==> src/rtl/md_unit_pkg.sv <==
`default_nettype none
// ============================================================================
// Module   : md_unit_pkg
// Purpose  : Shared operation codes and FSM state encoding for md_unit.
// Revision : 1.0
// ============================================================================
package md_unit_pkg;

    // Values match the decode control unit's md operation encoding
    localparam logic [2:0] MD_MFHI  = 3'd0;
    localparam logic [2:0] MD_MFLO  = 3'd1;
    localparam logic [2:0] MD_MTHI  = 3'd2;
    localparam logic [2:0] MD_MTLO  = 3'd3;
    localparam logic [2:0] MD_MULT  = 3'd4;
    localparam logic [2:0] MD_MULTU = 3'd5;
    localparam logic [2:0] MD_DIV   = 3'd6;
    localparam logic [2:0] MD_DIVU  = 3'd7;

    typedef enum logic [1:0] {
        MD_IDLE = 2'd0,
        MD_CALC = 2'd1,
        MD_FIX  = 2'd2
    } md_state_e;

endpackage : md_unit_pkg
`default_nettype wire

==> src/rtl/md_step.sv <==
`default_nettype none
// ============================================================================
// Module   : md_step
// Purpose  : One radix-2 iteration: shift-add multiply or restoring divide.
// Revision : 1.0
// ============================================================================
module md_step #(
    parameter int XLEN = 32
) (
    input  logic              is_div_i,
    input  logic [2*XLEN-1:0] acc_i,
    input  logic [XLEN-1:0]   opd_i,
    output logic [2*XLEN-1:0] acc_o,
    output logic              qbit_o
);

    logic [XLEN:0]   w_sum;
    logic [XLEN:0]   w_shift;
    logic [XLEN-1:0] w_diff;
    logic            w_ge;

    // Multiply: acc = {partial product, remaining multiplier bits}.
    // Divide:   acc = {remainder, dividend bits shifting into quotient}.
    always_comb begin
        w_sum   = {1'b0, acc_i[2*XLEN-1:XLEN]} + (acc_i[0] ? {1'b0, opd_i} : '0);
        w_shift = acc_i[2*XLEN-1:XLEN-1];
        w_ge    = (w_shift >= {1'b0, opd_i});
        // Only used when w_ge holds, where the true difference fits in XLEN bits
        w_diff  = w_shift[XLEN-1:0] - opd_i;
        acc_o   = '0;
        qbit_o  = 1'b0;
        if (is_div_i) begin
            qbit_o = w_ge;
            if (w_ge) begin
                acc_o = {w_diff, acc_i[XLEN-2:0], 1'b0};
            end else begin
                acc_o = {w_shift[XLEN-1:0], acc_i[XLEN-2:0], 1'b0};
            end
        end else begin
            acc_o = {w_sum, acc_i[XLEN-1:1]};
        end
    end

endmodule : md_step
`default_nettype wire

==> src/rtl/md_unit.sv <==
`default_nettype none
// ============================================================================
// Module   : md_unit
// Purpose  : Multi-cycle MIPS multiply/divide unit with HI/LO registers.
// Revision : 1.0
// ============================================================================
module md_unit
    import md_unit_pkg::*;
#(
    parameter int XLEN = 32
) (
    input  logic            clk,
    input  logic            rst_n,
    input  logic            start,
    input  logic [2:0]      op,
    input  logic            cancel,
    input  logic [XLEN-1:0] a,
    input  logic [XLEN-1:0] b,
    output logic            busy,
    output logic            done,
    output logic [XLEN-1:0] hi,
    output logic [XLEN-1:0] lo,
    output logic [XLEN-1:0] rdata
);

    localparam int CW = $clog2(XLEN);

    md_state_e         state_q, state_d;
    logic [CW-1:0]     cnt_q, cnt_d;
    logic [2*XLEN-1:0] acc_q, acc_d;
    logic [XLEN-1:0]   opd_q, opd_d;
    logic [XLEN-1:0]   araw_q, araw_d;
    logic              is_div_q, is_div_d;
    logic              sgn_q, sgn_d;
    logic              rsgn_q, rsgn_d;
    logic              dz_q, dz_d;
    logic [XLEN-1:0]   hi_q, hi_d;
    logic [XLEN-1:0]   lo_q, lo_d;
    logic              done_q, done_d;

    logic [2*XLEN-1:0] w_step_acc;
    logic              w_qbit;
    logic              w_signed;
    logic [XLEN-1:0]   w_a_mag;
    logic [XLEN-1:0]   w_b_mag;
    logic [2*XLEN-1:0] w_prod;
    logic [XLEN-1:0]   w_quot;
    logic [XLEN-1:0]   w_rem;

    md_step #(
        .XLEN (XLEN)
    ) u_step (
        .is_div_i (is_div_q),
        .acc_i    (acc_q),
        .opd_i    (opd_q),
        .acc_o    (w_step_acc),
        .qbit_o   (w_qbit)
    );

    always_comb begin
        w_signed = ~op[0];
        w_a_mag  = (w_signed && a[XLEN-1]) ? (~a + 1'b1) : a;
        w_b_mag  = (w_signed && b[XLEN-1]) ? (~b + 1'b1) : b;
        w_prod   = sgn_q  ? (~acc_q + 1'b1) : acc_q;
        w_quot   = sgn_q  ? (~acc_q[XLEN-1:0] + 1'b1) : acc_q[XLEN-1:0];
        w_rem    = rsgn_q ? (~acc_q[2*XLEN-1:XLEN] + 1'b1) : acc_q[2*XLEN-1:XLEN];
    end

    always_comb begin
        state_d  = state_q;
        cnt_d    = cnt_q;
        acc_d    = acc_q;
        opd_d    = opd_q;
        araw_d   = araw_q;
        is_div_d = is_div_q;
        sgn_d    = sgn_q;
        rsgn_d   = rsgn_q;
        dz_d     = dz_q;
        hi_d     = hi_q;
        lo_d     = lo_q;
        done_d   = 1'b0;

        case (state_q)
            MD_IDLE: begin
                if (start && !cancel) begin
                    case (op)
                        MD_MFHI, MD_MFLO: ;
                        MD_MTHI: hi_d = a;
                        MD_MTLO: lo_d = a;
                        default: begin
                            state_d  = MD_CALC;
                            cnt_d    = '0;
                            is_div_d = op[1];
                            araw_d   = a;
                            dz_d     = (b == '0);
                            sgn_d    = w_signed & (a[XLEN-1] ^ b[XLEN-1]);
                            rsgn_d   = w_signed & a[XLEN-1];
                            // Divide shifts the dividend out of the low half;
                            // multiply consumes the multiplier from the low half.
                            if (op[1]) begin
                                acc_d = {{XLEN{1'b0}}, w_a_mag};
                                opd_d = w_b_mag;
                            end else begin
                                acc_d = {{XLEN{1'b0}}, w_b_mag};
                                opd_d = w_a_mag;
                            end
                        end
                    endcase
                end
            end
            MD_CALC: begin
                if (cancel) begin
                    state_d = MD_IDLE;
                end else begin
                    acc_d = {w_step_acc[2*XLEN-1:1], w_step_acc[0] | w_qbit};
                    cnt_d = cnt_q + 1'b1;
                    if (cnt_q == CW'(XLEN - 1)) begin
                        state_d = MD_FIX;
                    end
                end
            end
            MD_FIX: begin
                state_d = MD_IDLE;
                if (!cancel) begin
                    done_d = 1'b1;
                    if (!is_div_q) begin
                        hi_d = w_prod[2*XLEN-1:XLEN];
                        lo_d = w_prod[XLEN-1:0];
                    end else if (dz_q) begin
                        hi_d = araw_q;
                        lo_d = '1;
                    end else begin
                        hi_d = w_rem;
                        lo_d = w_quot;
                    end
                end
            end
            default: state_d = MD_IDLE;
        endcase
    end

    always_ff @(posedge clk or negedge rst_n) begin
        if (!rst_n) begin
            state_q  <= MD_IDLE;
            cnt_q    <= '0;
            acc_q    <= '0;
            opd_q    <= '0;
            araw_q   <= '0;
            is_div_q <= 1'b0;
            sgn_q    <= 1'b0;
            rsgn_q   <= 1'b0;
            dz_q     <= 1'b0;
            hi_q     <= '0;
            lo_q     <= '0;
            done_q   <= 1'b0;
        end else begin
            state_q  <= state_d;
            cnt_q    <= cnt_d;
            acc_q    <= acc_d;
            opd_q    <= opd_d;
            araw_q   <= araw_d;
            is_div_q <= is_div_d;
            sgn_q    <= sgn_d;
            rsgn_q   <= rsgn_d;
            dz_q     <= dz_d;
            hi_q     <= hi_d;
            lo_q     <= lo_d;
            done_q   <= done_d;
        end
    end

    assign busy  = (state_q != MD_IDLE);
    assign done  = done_q;
    assign hi    = hi_q;
    assign lo    = lo_q;
    assign rdata = op[0] ? lo_q : hi_q;

endmodule : md_unit
`default_nettype wire

==> config.mk <==
export PLATFORM = ihp-sg13g2
export DESIGN_NAME = md_unit
export DESIGN_NICKNAME = d
export VERILOG_FILES = /design/src/rtl/md_unit_pkg.sv /design/src/rtl/md_step.sv /design/src/rtl/md_unit.sv
export SDC_FILE = /design/constraint.sdc
export NUM_CORES = 1
export LEC_CHECK = 0
export BUFFER_PORTS_ARGS = -buffer_cell sg13g2_buf_2
export CORE_ASPECT_RATIO = 0.9
export CORE_MARGIN = 25
export CORE_UTILIZATION = 57
export CTS_CLUSTER_DIAMETER = 60
export DETAILED_ROUTE_END_ITERATION = 6
export PLACE_DENSITY = 0.77
export SYNTH_ARGS = -nofsm -noshare
export SYNTH_HDL_FRONTEND = slang
export SYNTH_SLANG_ARGS = --single-unit
==> constraint.sdc <==
create_clock -name clk -period 5.65 [get_ports clk]
set_clock_uncertainty 0.2 [all_clocks]
set_input_delay 0.2825 -clock clk [delete_from_list [all_inputs] [get_ports clk]]
set_output_delay 0.2825 -clock clk [all_outputs]
set_load 0.03 [all_outputs]
Word-level counts from Yosys, hierarchy flattened --
Cells that the tools add are included. W data, S select, Z words.
Word-level totals: bits of input ports 71, flip-flop bits (word level) 204, output and inout port bits 98
Operators by class: reductions and logical operators 16, multiplexer cells 39, bitwise logic cells 11, equality and inequality tests 13, $add $sub $neg 8, magnitude comparators 1
Operators with widths (count):
- $mux W32 | 18
- $mux W64 | 6
- $add A32 B1 Y32 const B | 4
- $not A32 Y32 | 4
- $pmux W32 S2 | 2
- $pmux W64 S2 | 1
- $add A64 B1 Y64 const B | 1
- $not A64 Y64 | 1
- $add A32 B33 Y33 | 1
- $ge A33 B32 Y1 | 1
- $logic_not A32 Y1 | 1
- $sub A32 B32 Y32 | 1
- $mux W5 | 3
- $reduce_and A4 Y1 | 3
- $pmux W5 S2 | 1
- $mux W2 | 4
- $ne A2 B2 Y1 const B | 4
- $eq A3 B2 Y1 const B | 2
- $reduce_and A3 Y1 | 2
- $reduce_bool A2 Y1 | 3
- $add A5 B1 Y5 const B | 1
- $eq A5 B5 Y1 const B | 1
- $ne A2 B1 Y1 const B | 2
- $pmux W2 S2 | 1
- other kinds (14) | 20

Logic depth before layout (Yosys ltp) --
Gate-level depths: netlist of run 1.
depth in word-level cells 7, mapped depth 22, depth with buffers taken out 15

Cells and area by module --
A second synthesis of run 1 with hierarchy kept.
Second synthesis, totals: cell total of the unflattened synthesis 2740, area total of the unflattened synthesis 35111.4 um^2
By module, submodules not included:
- md_unit | area each 26432.1 um^2, cells an instance 1852, sequential area each 9993.7 um^2, instances 1
- md_step | area each 8679.3 um^2, cells an instance 888, sequential area each 0.0 um^2, instances 1

Least setup slack after synthesis of run 1 --
Ideal clock, no wire load.
path type input to register, from input b[1], to register acc_q[31], data arrival time 2.441 ns, library setup time 0.140 ns, slack 2.869 ns, data required time 5.310 ns, buffers on the path 4, stages 18, cell sequence buf_4 -> nor4_2 -> nand4_1 -> nor4_2 -> nand3b_1 -> buf_2 -> or4_1 -> or4_1 -> or4_1 -> buf_2 -> or3_1 -> buf_4 -> nor3_2 -> nand2b_2 -> nor3_2 -> o21ai_1 -> mux2_1 -> a221oi_1
Between the ends: word-level cells in the longest chain between the ends 7
RTL lines:
- from (decl) | RTL line md_unit.sv:18 | input logic [XLEN-1:0] b,
- $not A32 Y32 | RTL line md_unit.sv:63 | w_b_mag = (w_signed && b[XLEN-1]) ? (~b + 1'b1) : b;
- $add A32 B1 Y32 | RTL line md_unit.sv:63
- $mux W32 | RTL line md_unit.sv:63
- $mux W32 | RTL line md_unit.sv:100 | if (op[1]) begin
- $mux W64 | RTL line md_unit.sv:86 | case (op)
- $mux W64 | RTL line md_unit.sv:85 | if (start && !cancel) begin
- $pmux W64 S2 | RTL line md_unit.sv:83 | case (state_q)
- to (signal assigned) | RTL line md_unit.sv:146 | acc_q <= '0;
- to (signal assigned) | RTL line md_unit.sv:159 | acc_q <= acc_d;
- to (decl) | RTL line md_unit.sv:30 | logic [2*XLEN-1:0] acc_q, acc_d;
No other way between the ends. The select of a mux whose other input is x is not followed. A chain may end at the register's enable or synchronous reset.

Worst setup path in the final report of run 1 --
from register acc_q[37], to register acc_q[36]
Between the ends: word-level cells in the longest chain between the ends 5, elaborated cells on any way between the ends 6
RTL lines:
- $ge A33 B32 Y1 | RTL line md_step.sv:27 | w_ge = (w_shift >= {1'b0, opd_i});
- $mux W64 | RTL line md_step.sv:34 | if (w_ge) begin
- $mux W64 * | RTL line md_step.sv:32 | if (is_div_i) begin
- $mux W64 * | RTL line md_unit.sv:112 | if (cancel) begin
- $pmux W64 S2 * | RTL line md_unit.sv:83
Mark *: on every way between the ends. The rest lies on a longest branch, timed or not. The select of a mux whose other input is x is not followed.

==> flow_metrics.py, run 1 <==
metrics = {
    "critical_path": {
        "slowest_stage": "nand3_1",
        "path_common_cell": "buf_1",
        "cp_slowest_stage_delay_ns": 0.28,
        "start_kind": "flop",
        "cp-end-kind": "flop",
        "worstPathArrival_ns": 3.82,
        "rr_startpoint": "acc_q[37]",
        "worstPathMaxFanout": 8,
        "rr_worst_depth": 19,
        "cp-startpoint": "acc_q[37]",
        "crit_chain": "buf_1 -> inv_1 -> a221oi_1 -> nor4_1 -> nand3_1 -> a21oi_1 -> and3_2 -> or4_1 -> a221oi_1 -> a21oi_2 -> a21oi_2 -> nor4_1 -> or3_1 -> buf_1 -> buf_1 -> buf_1 -> nor3_1 -> xnor2_1 -> o21ai_1",
        "critPathRequiredTime_ns": 5.62,
        "path_class": "reg -> reg",
    },
    "floorplanning": {
        "core_sq_mm": 0.0562,
        "num_tap_cells": 0,
        "die_h_microns": 278,
        "pin_count": 169,
        "initial_utilization": 0.584,
        "die_w_microns": 303,
        "dieArea_sq_mm": 0.0841,
        "std_cell_rows": 59,
    },
    "timing": {
        "setup_tns_ns": 0,
        "drv_fanout": 0,
        "fin_crit_sh": 0.681,
        "layout_min_cycle_time_ns": 3.85,
        "fmax_ghz": 0.260,
        "hold_viol": 0,
        "drv_slew": 0,
        "slew_headroom": 0.801,
        "rsz0062_at_grt": "no",
        "worst_pin_slew_ns": 0.498,
        "finalSetupViolCount": 0,
    },
    "placement": {
        "place_hpwl_mm": 68.8,
        "portBuffers": 168,
        "dp_cells": 2661,
        "routabilityCongestion": 0.579,
    },
    "synth": {
        "synth_top_cell_area_share": 0.305,
        "synth_cells": 2546,
        "yosysUniqueCellTypes": 37,
        "synth_warnings": 1,
        "avgSynthCellArea_sq_um": 12.9,
        "synth_fp_nets": 2617,
        "synth_area_leaders": "dfrbpq_1, o21ai_1, xnor2_1",
        "synth_seq_cells": 204,
        "yosysSeqAreaShare": 0.305,
        "synth.most_common_cell": "o21ai_1",
        "syn-cell-area_sq_mm": 0.0328,
        "synth.top_cells.by_count": "o21ai_1, buf_1, nand2_1",
        "synth_flop_cell": "dfrbpq_1",
        "yosysTopAreaCell": "dfrbpq_1",
    },
    "min_path": {
        "hold_class": "in -> reg",
        "min_path_cells": 4,
        "worstHoldStart": "b[30]",
    },
    "job": {
        "maxCapViolations": 0,
    },
    "detailed_routing": {
        "vias": 19300,
        "dr_wl_metal3_mm": 37.3,
        "route.metal4.wl_mm": 7.52,
        "avgRoutedWirePerCell_microns": 31.3,
        "drc": 0,
        "firstDrtPassIters": 5,
        "metal2_length_mm": 40.1,
        "vias_per_cell": 7.09,
        "drt_wl_total_mm": 85.0,
        "drtIter0Drc": 1717,
        "drtAntennaViolNets": 0,
    },
    "global_route": {
        "antenna_found_initial": 0,
        "track_usage": 0.128,
        "grt_pass1_vias": 18300,
        "grt-ovfl-total": 0,
        "grt_max_degree": 9,
        "grt_pass1_wl_mm": 128,
    },
    "layout": {
        "insertedDiodeCount": 0,
        "final_nets": 2780,
        "drive_above_1_share": 0.0872,
        "final_cells": 2719,
        "synthToLayoutAreaGrowth_pct": 8.49,
    },
    "power_and_ir_drop": {
        "ir_drop_v": 0.00435,
        "power_uw": 7130,
        "power.density_mw_per_mm2": 200,
        "power_leakage_uw": 1.49,
    },
    "cts": {
        "clk_pin_slew_ns": 0.03,
        "cts_tree": "done",
        "clock_latency_ns": 0.30,
        "cts_sinks": 204,
        "root_buffer": "buf_8",
        "cts-buffers-inserted": 40,
        "clockBufferDepth": 3,
        "htreeDepth": 3,
    },
    "run_status": {
        "status": "complete, no violations",
    },
}
## power by group
part / total, uW / switching [uW] / internal (uW)
logic: 2870 / 1770 / 1100
registers: 2730 / 291 / 2440
clock network: 1530 / 506 / 1020
## critical path, delay by kind of cell (launching register included)
kind            cells  cell delay [ns]
xor+xnor            1             0.12
flops               1             0.22
simple gates        7             1.43
compound gates      6             0.83
buf+inv             5             0.95
## cells by family (layout without fill, tap and decap cells)
family,after synthesis,after routing,synth area share
compound gates,782,782,0.239
buf+inv,425,598,0.0981
flops,204,204,0.305
xor+xnor,214,214,0.0947
mux,74,74,0.0409
simple gates,847,847,0.222
## through the flow
step	setup slack [ns]	cell area, sq um	utilization	hold slack [ns]
CTS	1.89	35600	0.633	0.000251
finish	1.80	35600	0.633	0.0352
global route	1.54	35600	0.633	0.00933
global placement	2.11	33700	0.599	0.0725
floorplan	2.87	32800	-	0.0604
detailed placement	1.92	33700	0.599	0.0770
## cells in the final DEF, fill, tap and decap left out, types with 4 or more instances in the layout
master           n
and2_1          32
a21oi_1        224
nand4_1         20
nor4_2           7
nor4_1          16
buf_1          279
or2_1           28
inv_1           93
a221oi_1        80
or4_1           13
or3_1           16
o21ai_1        360
nor3_2           4
a22oi_1         56
nand2b_1        74
xnor2_1        167
nor3_1          51
a21o_1          60
buf_8           11
and3_1          12
dlygate4sd3_1    6
nand3_1         53
dfrbpq_1       204
nor2_1         211
nand3b_1        11
buf_16          34
nor2b_1         45
inv_2            7
buf_2          168
mux2_1          74
nand2_1        245
xor2_1          47
and4_1           5
## cell type report
class / count / area [sq um]
fill: 2970 / 20600
multi-input combinational: 1917 / 19600
sequential: 204 / 9990
timing repair buffer: 453 / 3650
clock buffer: 45 / 1800
inverter: 93 / 512
clock inverter: 7 / 45.4
## state kept, by name, summed over array words and instances, names as in the netlist
signal and cells:
done 1, state_q 2, hi 32, cnt_q 5, dz_q 1, acc_q 64
sgn_q 1, is_div_q 1, araw_q 32, rsgn_q 1, opd_q 32, lo 32
## metal layers
layer   GRT usage  vias to the layer above  share of wire
Metal3      0.199                     1103           0.44
Metal1          -                     9153              -
Metal4    0.00773                       19          0.088
Metal5          0                        -         0.0022
Metal2      0.317                     8993           0.47
## worst paths after layout
kind,slack [ns],end
setup / recovery,1.80,acc_q[36]
hold / removal,0.04,dz_q
setup reg to reg,1.80,acc_q[36]
hold reg to reg,0.08,araw_q[19]
max in group asynchronous,3.95,acc_q[31]
min in group asynchronous,0.18,araw_q[5]
## timing repair
action	in CTS	in global routing
hold endpoints to repair	6	0
resized for setup	0	0
setup buffers	0	0
hold buffers	6	0
Power figures use the tool's default switching activity.
==> run 2, diff against run 1 <==
==> constraint.sdc (replaced) <==
create_clock -name clk -period 3.8 [get_ports clk]
set_clock_uncertainty 0.2 [all_clocks]
set_input_delay 0.19 -clock clk [delete_from_list [all_inputs] [get_ports clk]]
set_output_delay 0.19 -clock clk [all_outputs]
set_load 0.03 [all_outputs]
==> flow_metrics.py, run 2 (synthesized netlist as in run 1, its figures left out) <==
metrics = {
    "layout": {
        "fillers": 2882,
        "layout_commonest_cell": "o21ai_1",
        "insertedDiodeCount": 0,
        "regMostFlops": "acc_q",
        "final_nets": 2806,
        "largest_reg_flops": 64,
        "mostFrequentLayoutCells": "o21ai_1, buf_1, nand2_1",
        "final_cells": 2747,
        "drive_above_1_share": 0.0866,
        "synthToLayoutAreaGrowth_pct": 9.88,
    },
    "detailed_routing": {
        "vias_per_cell": 7.09,
        "drtIter0Drc": 1726,
        "vias": 19500,
        "drt_wl_total_mm": 86.2,
        "avgRoutedWirePerCell_microns": 31.4,
        "firstDrtPassIters": 7,
        "drc": 0,
        "drtAntennaViolNets": 0,
    },
    "power_and_ir_drop": {
        "power.density_mw_per_mm2": 295,
        "power_leakage_uw": 1.48,
        "ir_drop_v": 0.0110,
    },
    "cts": {
        "root_buffer": "buf_8",
        "cts_post_setup_buffers_inserted": 0,
        "htreeDepth": 3,
        "post_cts_resize_count": 0,
        "ctsHoldBuffers": 34,
        "cts_tree": "done",
        "clockBufferDepth": 3,
        "clock_latency_ns": 0.30,
        "cts_sinks": 204,
        "clk_pin_slew_ns": 0.03,
        "cts-buffers-inserted": 39,
    },
    "critical_path": {
        "critPathRequiredTime_ns": 3.75,
        "worstPathArrival_ns": 3.38,
        "cp-end-kind": "flop",
        "start_kind": "primary input",
        "path_class": "in -> reg",
        "worstPathMaxFanout": 4,
    },
    "floorplanning": {
        "pin_count": 169,
        "std_cell_rows": 59,
        "dieArea_sq_mm": 0.0841,
        "die_w_microns": 303,
        "initial_utilization": 0.584,
        "die_h_microns": 278,
        "num_tap_cells": 0,
        "core_sq_mm": 0.0562,
    },
    "timing": {
        "rsz0062_at_grt": "no",
        "slew_headroom": 0.720,
        "drv_fanout": 0,
        "fin_crit_sh": 0.902,
        "fmax_ghz": 0.292,
        "setup_tns_ns": 0,
        "layout_min_cycle_time_ns": 3.43,
        "drv_slew": 0,
        "finalSetupViolCount": 0,
        "worst_pin_slew_ns": 0.701,
        "hold_viol": 0,
    },
    "global_route": {
        "use_metal2": 0.318,
        "grt_pass1_wl_mm": 130,
        "grt_pass1_vias": 18500,
        "top_usage_layer": "Metal2",
        "grt_max_degree": 9,
        "grt_use_metal3": 0.201,
        "metal4_usage": 0.0103,
        "grt-ovfl-total": 0,
        "antenna_found_initial": 0,
        "track_usage": 0.129,
    },
    "placement": {
        "dp_cells": 2660,
        "routabilityCongestion": 0.561,
        "portBuffers": 168,
        "place_hpwl_mm": 69.0,
    },
    "job": {
        "maxCapViolations": 0,
    },
    "run_status": {
        "status": "complete, no violations",
    },
    "min_path": {
        "hold_class": "in -> reg",
    },
}
[run 2: final timing paths]
kind                       startpoint         end  slack (ns)  cells past startpoint
max                              a[3]   acc_q[31]        0.37                     15
min                             a[10]  araw_q[10]        0.03                      3
max reg2reg                 acc_q[37]   acc_q[55]        0.45                     17
min reg2reg                araw_q[28]  araw_q[28]        0.08                      2
max in group asynchronous       rst_n   acc_q[63]        1.91                      6
min in group asynchronous       rst_n      hi[10]        0.30                      2
[run 2: per-layer routing]
layer / vias to the layer above / share of wire / wire length (microns)
Metal4: 23 / 0.088 / 7570
Metal5: - / 0.0028 / 241
Metal1: 9213 / - / -
Metal3: 1111 / 0.44 / 37600
Metal2: 9125 / 0.47 / 40700
[run 2: area by class of cell]
type | count | area, sq um | share of cell area
timing repair buffer | 480 | 4100 | 0.114
multi-input combinational | 1917 | 19600 | 0.544
sequential | 204 | 9990 | 0.277
clock inverter | 9 | 72.6 | 0.00201
inverter | 93 | 512 | 0.0142
clock buffer | 44 | 1780 | 0.0493
[run 2: critical path, stage by stage]
cell and delay (ns):
dlygate4sd3_1 0.38, buf_2 0.10, or4_1 0.27, nor4_2 0.19, nand4_1 0.38, nor4_2 0.20, nand2_1 0.18, nor3_2 0.14
nand4_1 0.23, nand3b_1 0.23, or4_1 0.26, nor4_1 0.22, o21ai_1 0.14, mux2_1 0.15, a221oi_1 0.13
[run 2: where the power goes]
part	total, uW	switching [uW]	internal (uW)
Clock	2270	762	1500
Combinational	4280	2630	1650
Sequential	4080	453	3630
[run 2: per-stage QoR]
step	worst slack [ns]	instance area [sq um]	hold WS (ns)	power, uW	utilization
final	0.374	36100	0.0291	10600	0.642
after global routing	0.133	36100	0.0121	11100	0.642
after CTS	0.464	36100	0.000760	10500	0.642
after detailed placement	0.477	33600	0.0757	8230	0.599
after global placement	0.613	33600	0.0728	8090	0.599
after floorplan	1.11	32800	0.0604	7300	-
==> run 3, diff against run 2 <==
--- a/config.mk
+++ b/config.mk
@@ -6,7 +6,6 @@
 export NUM_CORES = 1
 export LEC_CHECK = 0
 export BUFFER_PORTS_ARGS = -buffer_cell sg13g2_buf_2
-export CORE_ASPECT_RATIO = 0.9
 export CORE_MARGIN = 25
 export CORE_UTILIZATION = 57
 export CTS_CLUSTER_DIAMETER = 60
==> constraint.sdc (replaced) <==
create_clock -name clk -period 3.8 [get_ports clk]
set_clock_uncertainty 0.2 [all_clocks]
set_input_delay 0.19 -clock clk [delete_from_list [all_inputs] [get_ports clk]]
set_output_delay 0.19 -clock clk [all_outputs]
set_load 0.01 [all_outputs]
==> flow_metrics.py, run 3 (synthesized netlist as in run 1, its figures left out) <==
metrics = {
    "run_status": {
        "status": "complete, no violations",
    },
    "floorplanning": {
        "pin_count": 169,
        "initial_utilization": 0.576,
        "core_sq_mm": 0.0569,
        "die_h_microns": 290,
        "std_cell_rows": 63,
        "dieArea_sq_mm": 0.0841,
        "die_w_microns": 290,
        "num_tap_cells": 0,
    },
    "critical_path": {
        "rr_startpoint": "acc_q[37]",
        "rr_worst_depth": 18,
        "cp-endpoint": "acc_q[36]",
        "path_class": "reg -> reg",
        "worstPathMaxFanout": 8,
        "cp-startpoint": "acc_q[37]",
        "start_kind": "flop",
        "cp-end-kind": "flop",
        "timing.rr.end": "acc_q[36]",
        "critPathRequiredTime_ns": 3.77,
        "rrSetupSlack_ns": 0.31,
        "worstPathArrival_ns": 3.46,
    },
    "cts": {
        "cts-buffers-inserted": 41,
        "cts_tree": "done",
        "cts_post_setup_buffers_inserted": 0,
        "clk_pin_slew_ns": 0.03,
        "root_buffer": "buf_8",
        "clockBufferDepth": 3,
        "cts_sinks": 204,
        "clock_latency_ns": 0.30,
        "htreeDepth": 3,
    },
    "global_route": {
        "grt_pass1_vias": 18200,
        "grt_max_degree": 9,
        "grt-ovfl-total": 0,
        "antenna_found_initial": 0,
        "grt_pass1_wl_mm": 130,
        "track_usage": 0.130,
    },
    "job": {
        "maxCapViolations": 0,
    },
    "placement": {
        "routabilityCongestion": 0.564,
        "portBuffers": 168,
        "place_hpwl_mm": 69.7,
        "place_area_sq_mm": 0.0337,
    },
    "timing": {
        "hold_viol": 0,
        "worst_pin_slew_ns": 0.623,
        "drv_slew": 0,
        "slew_headroom": 0.751,
        "drv_fanout": 0,
        "fin_crit_sh": 0.918,
        "layout_min_cycle_time_ns": 3.49,
        "finalSetupViolCount": 0,
        "fmax_ghz": 0.287,
        "setup_tns_ns": 0,
        "rsz0062_at_grt": "no",
    },
    "layout": {
        "regMostFlops": "acc_q",
        "finalInstanceArea_sq_mm": 0.0363,
        "insertedDiodeCount": 0,
        "final_nets": 2819,
        "drive_above_1_share": 0.0876,
        "mostFrequentLayoutCells": "o21ai_1, buf_1, nand2_1",
        "largest_reg_flops": 64,
        "layout_commonest_cell": "o21ai_1",
        "synthToLayoutAreaGrowth_pct": 10.6,
    },
    "power_and_ir_drop": {
        "internal-power_uw": 6860,
        "switching_share": 0.350,
        "power_leakage_uw": 1.50,
        "ir_drop_v": 0.00616,
        "clkPwrFrac": 0.221,
        "power.density_mw_per_mm2": 291,
        "power.switching_uw": 3700,
        "combPwrFrac": 0.393,
        "power_frac_seq": 0.386,
    },
    "detailed_routing": {
        "vias_per_cell": 7.08,
        "drc": 0,
        "drtIter0Drc": 2012,
        "drtAntennaViolNets": 0,
        "avgRoutedWirePerCell_microns": 31.5,
        "firstDrtPassIters": 5,
        "drt_wl_total_mm": 86.9,
        "vias": 19600,
    },
    "min_path": {
        "hold_class": "in -> reg",
    },
}
-- run 3: routing by layer --
layer / part of all wire / GRT usage / wire, microns
Metal5: 0.0024 / 0 / 206
Metal4: 0.10 / 0.00964 / 8900
Metal3: 0.41 / 0.188 / 35600
Metal2: 0.49 / 0.338 / 42200
-- run 3: critical path, cell delays in order (launching register included) --
cell and delay [ns]:
dfrbpq_1 0.21, buf_1 0.16, nand2b_1 0.13, and4_1 0.09, nor4_1 0.17, nand3_1 0.28, a21oi_1 0.18, nand4_1 0.26
nand2_1 0.09, o21ai_1 0.11, a21oi_2 0.14, a21oi_2 0.07, nor4_1 0.23, or3_1 0.29, buf_1 0.20, buf_1 0.23
nor3_1 0.11, xnor2_1 0.11, o21ai_1 0.09
-- run 3: worst min path at each step --
stage,startpoint,end,slack [ns],cells after the start
after CTS,b[29],acc_q[29],0.006,4
after floorplan,araw_q[14],araw_q[14],0.06,2
after global routing,b[23],opd_q[23],0.01,4
after global placement,araw_q[19],araw_q[19],0.07,2
after detailed placement,opd_q[4],opd_q[4],0.08,2
final,b[29],acc_q[29],0.04,4
-- run 3: per-stage QoR --
step	std cells	utilization	setup slack [ns]	power (uW)	hold slack, ns
2_1_floorplan	2546	-	1.11	7130	0.0604
3_3_place_gp	2665	0.592	0.578	8000	0.0708
3_5_place_dp	2665	0.592	0.422	8120	0.0763
4_1_cts	2763	0.637	0.397	10500	0.00601
5_1_grt	2763	0.637	0.0789	11100	0.0137
6_report	2763	0.637	0.312	10600	0.0372
-- run 3: final cells by class --
class,instances,area (sq um)
clock buffer,47,1870
clock inverter,11,72.6
fill,2984,20600
inverter,93,512
multi-input combinational,1917,19600
sequential,204,9990
timing repair buffer,491,4240
-- run 3: power groups by stage --
stage	clock, uW	sequential [uW]	combinational (uW)
floorplan	0	3790	3340
global placement	0	4070	3930
detailed placement	0	4090	4030
CTS	2330	4070	4080
global route	2420	4130	4540
finish	2340	4080	4150
-- run 3: timing repair --
action                                 CTS  global route
resized for setup                        0             0
hold buffers                            40             0
endpoints found under the hold margin   51             0
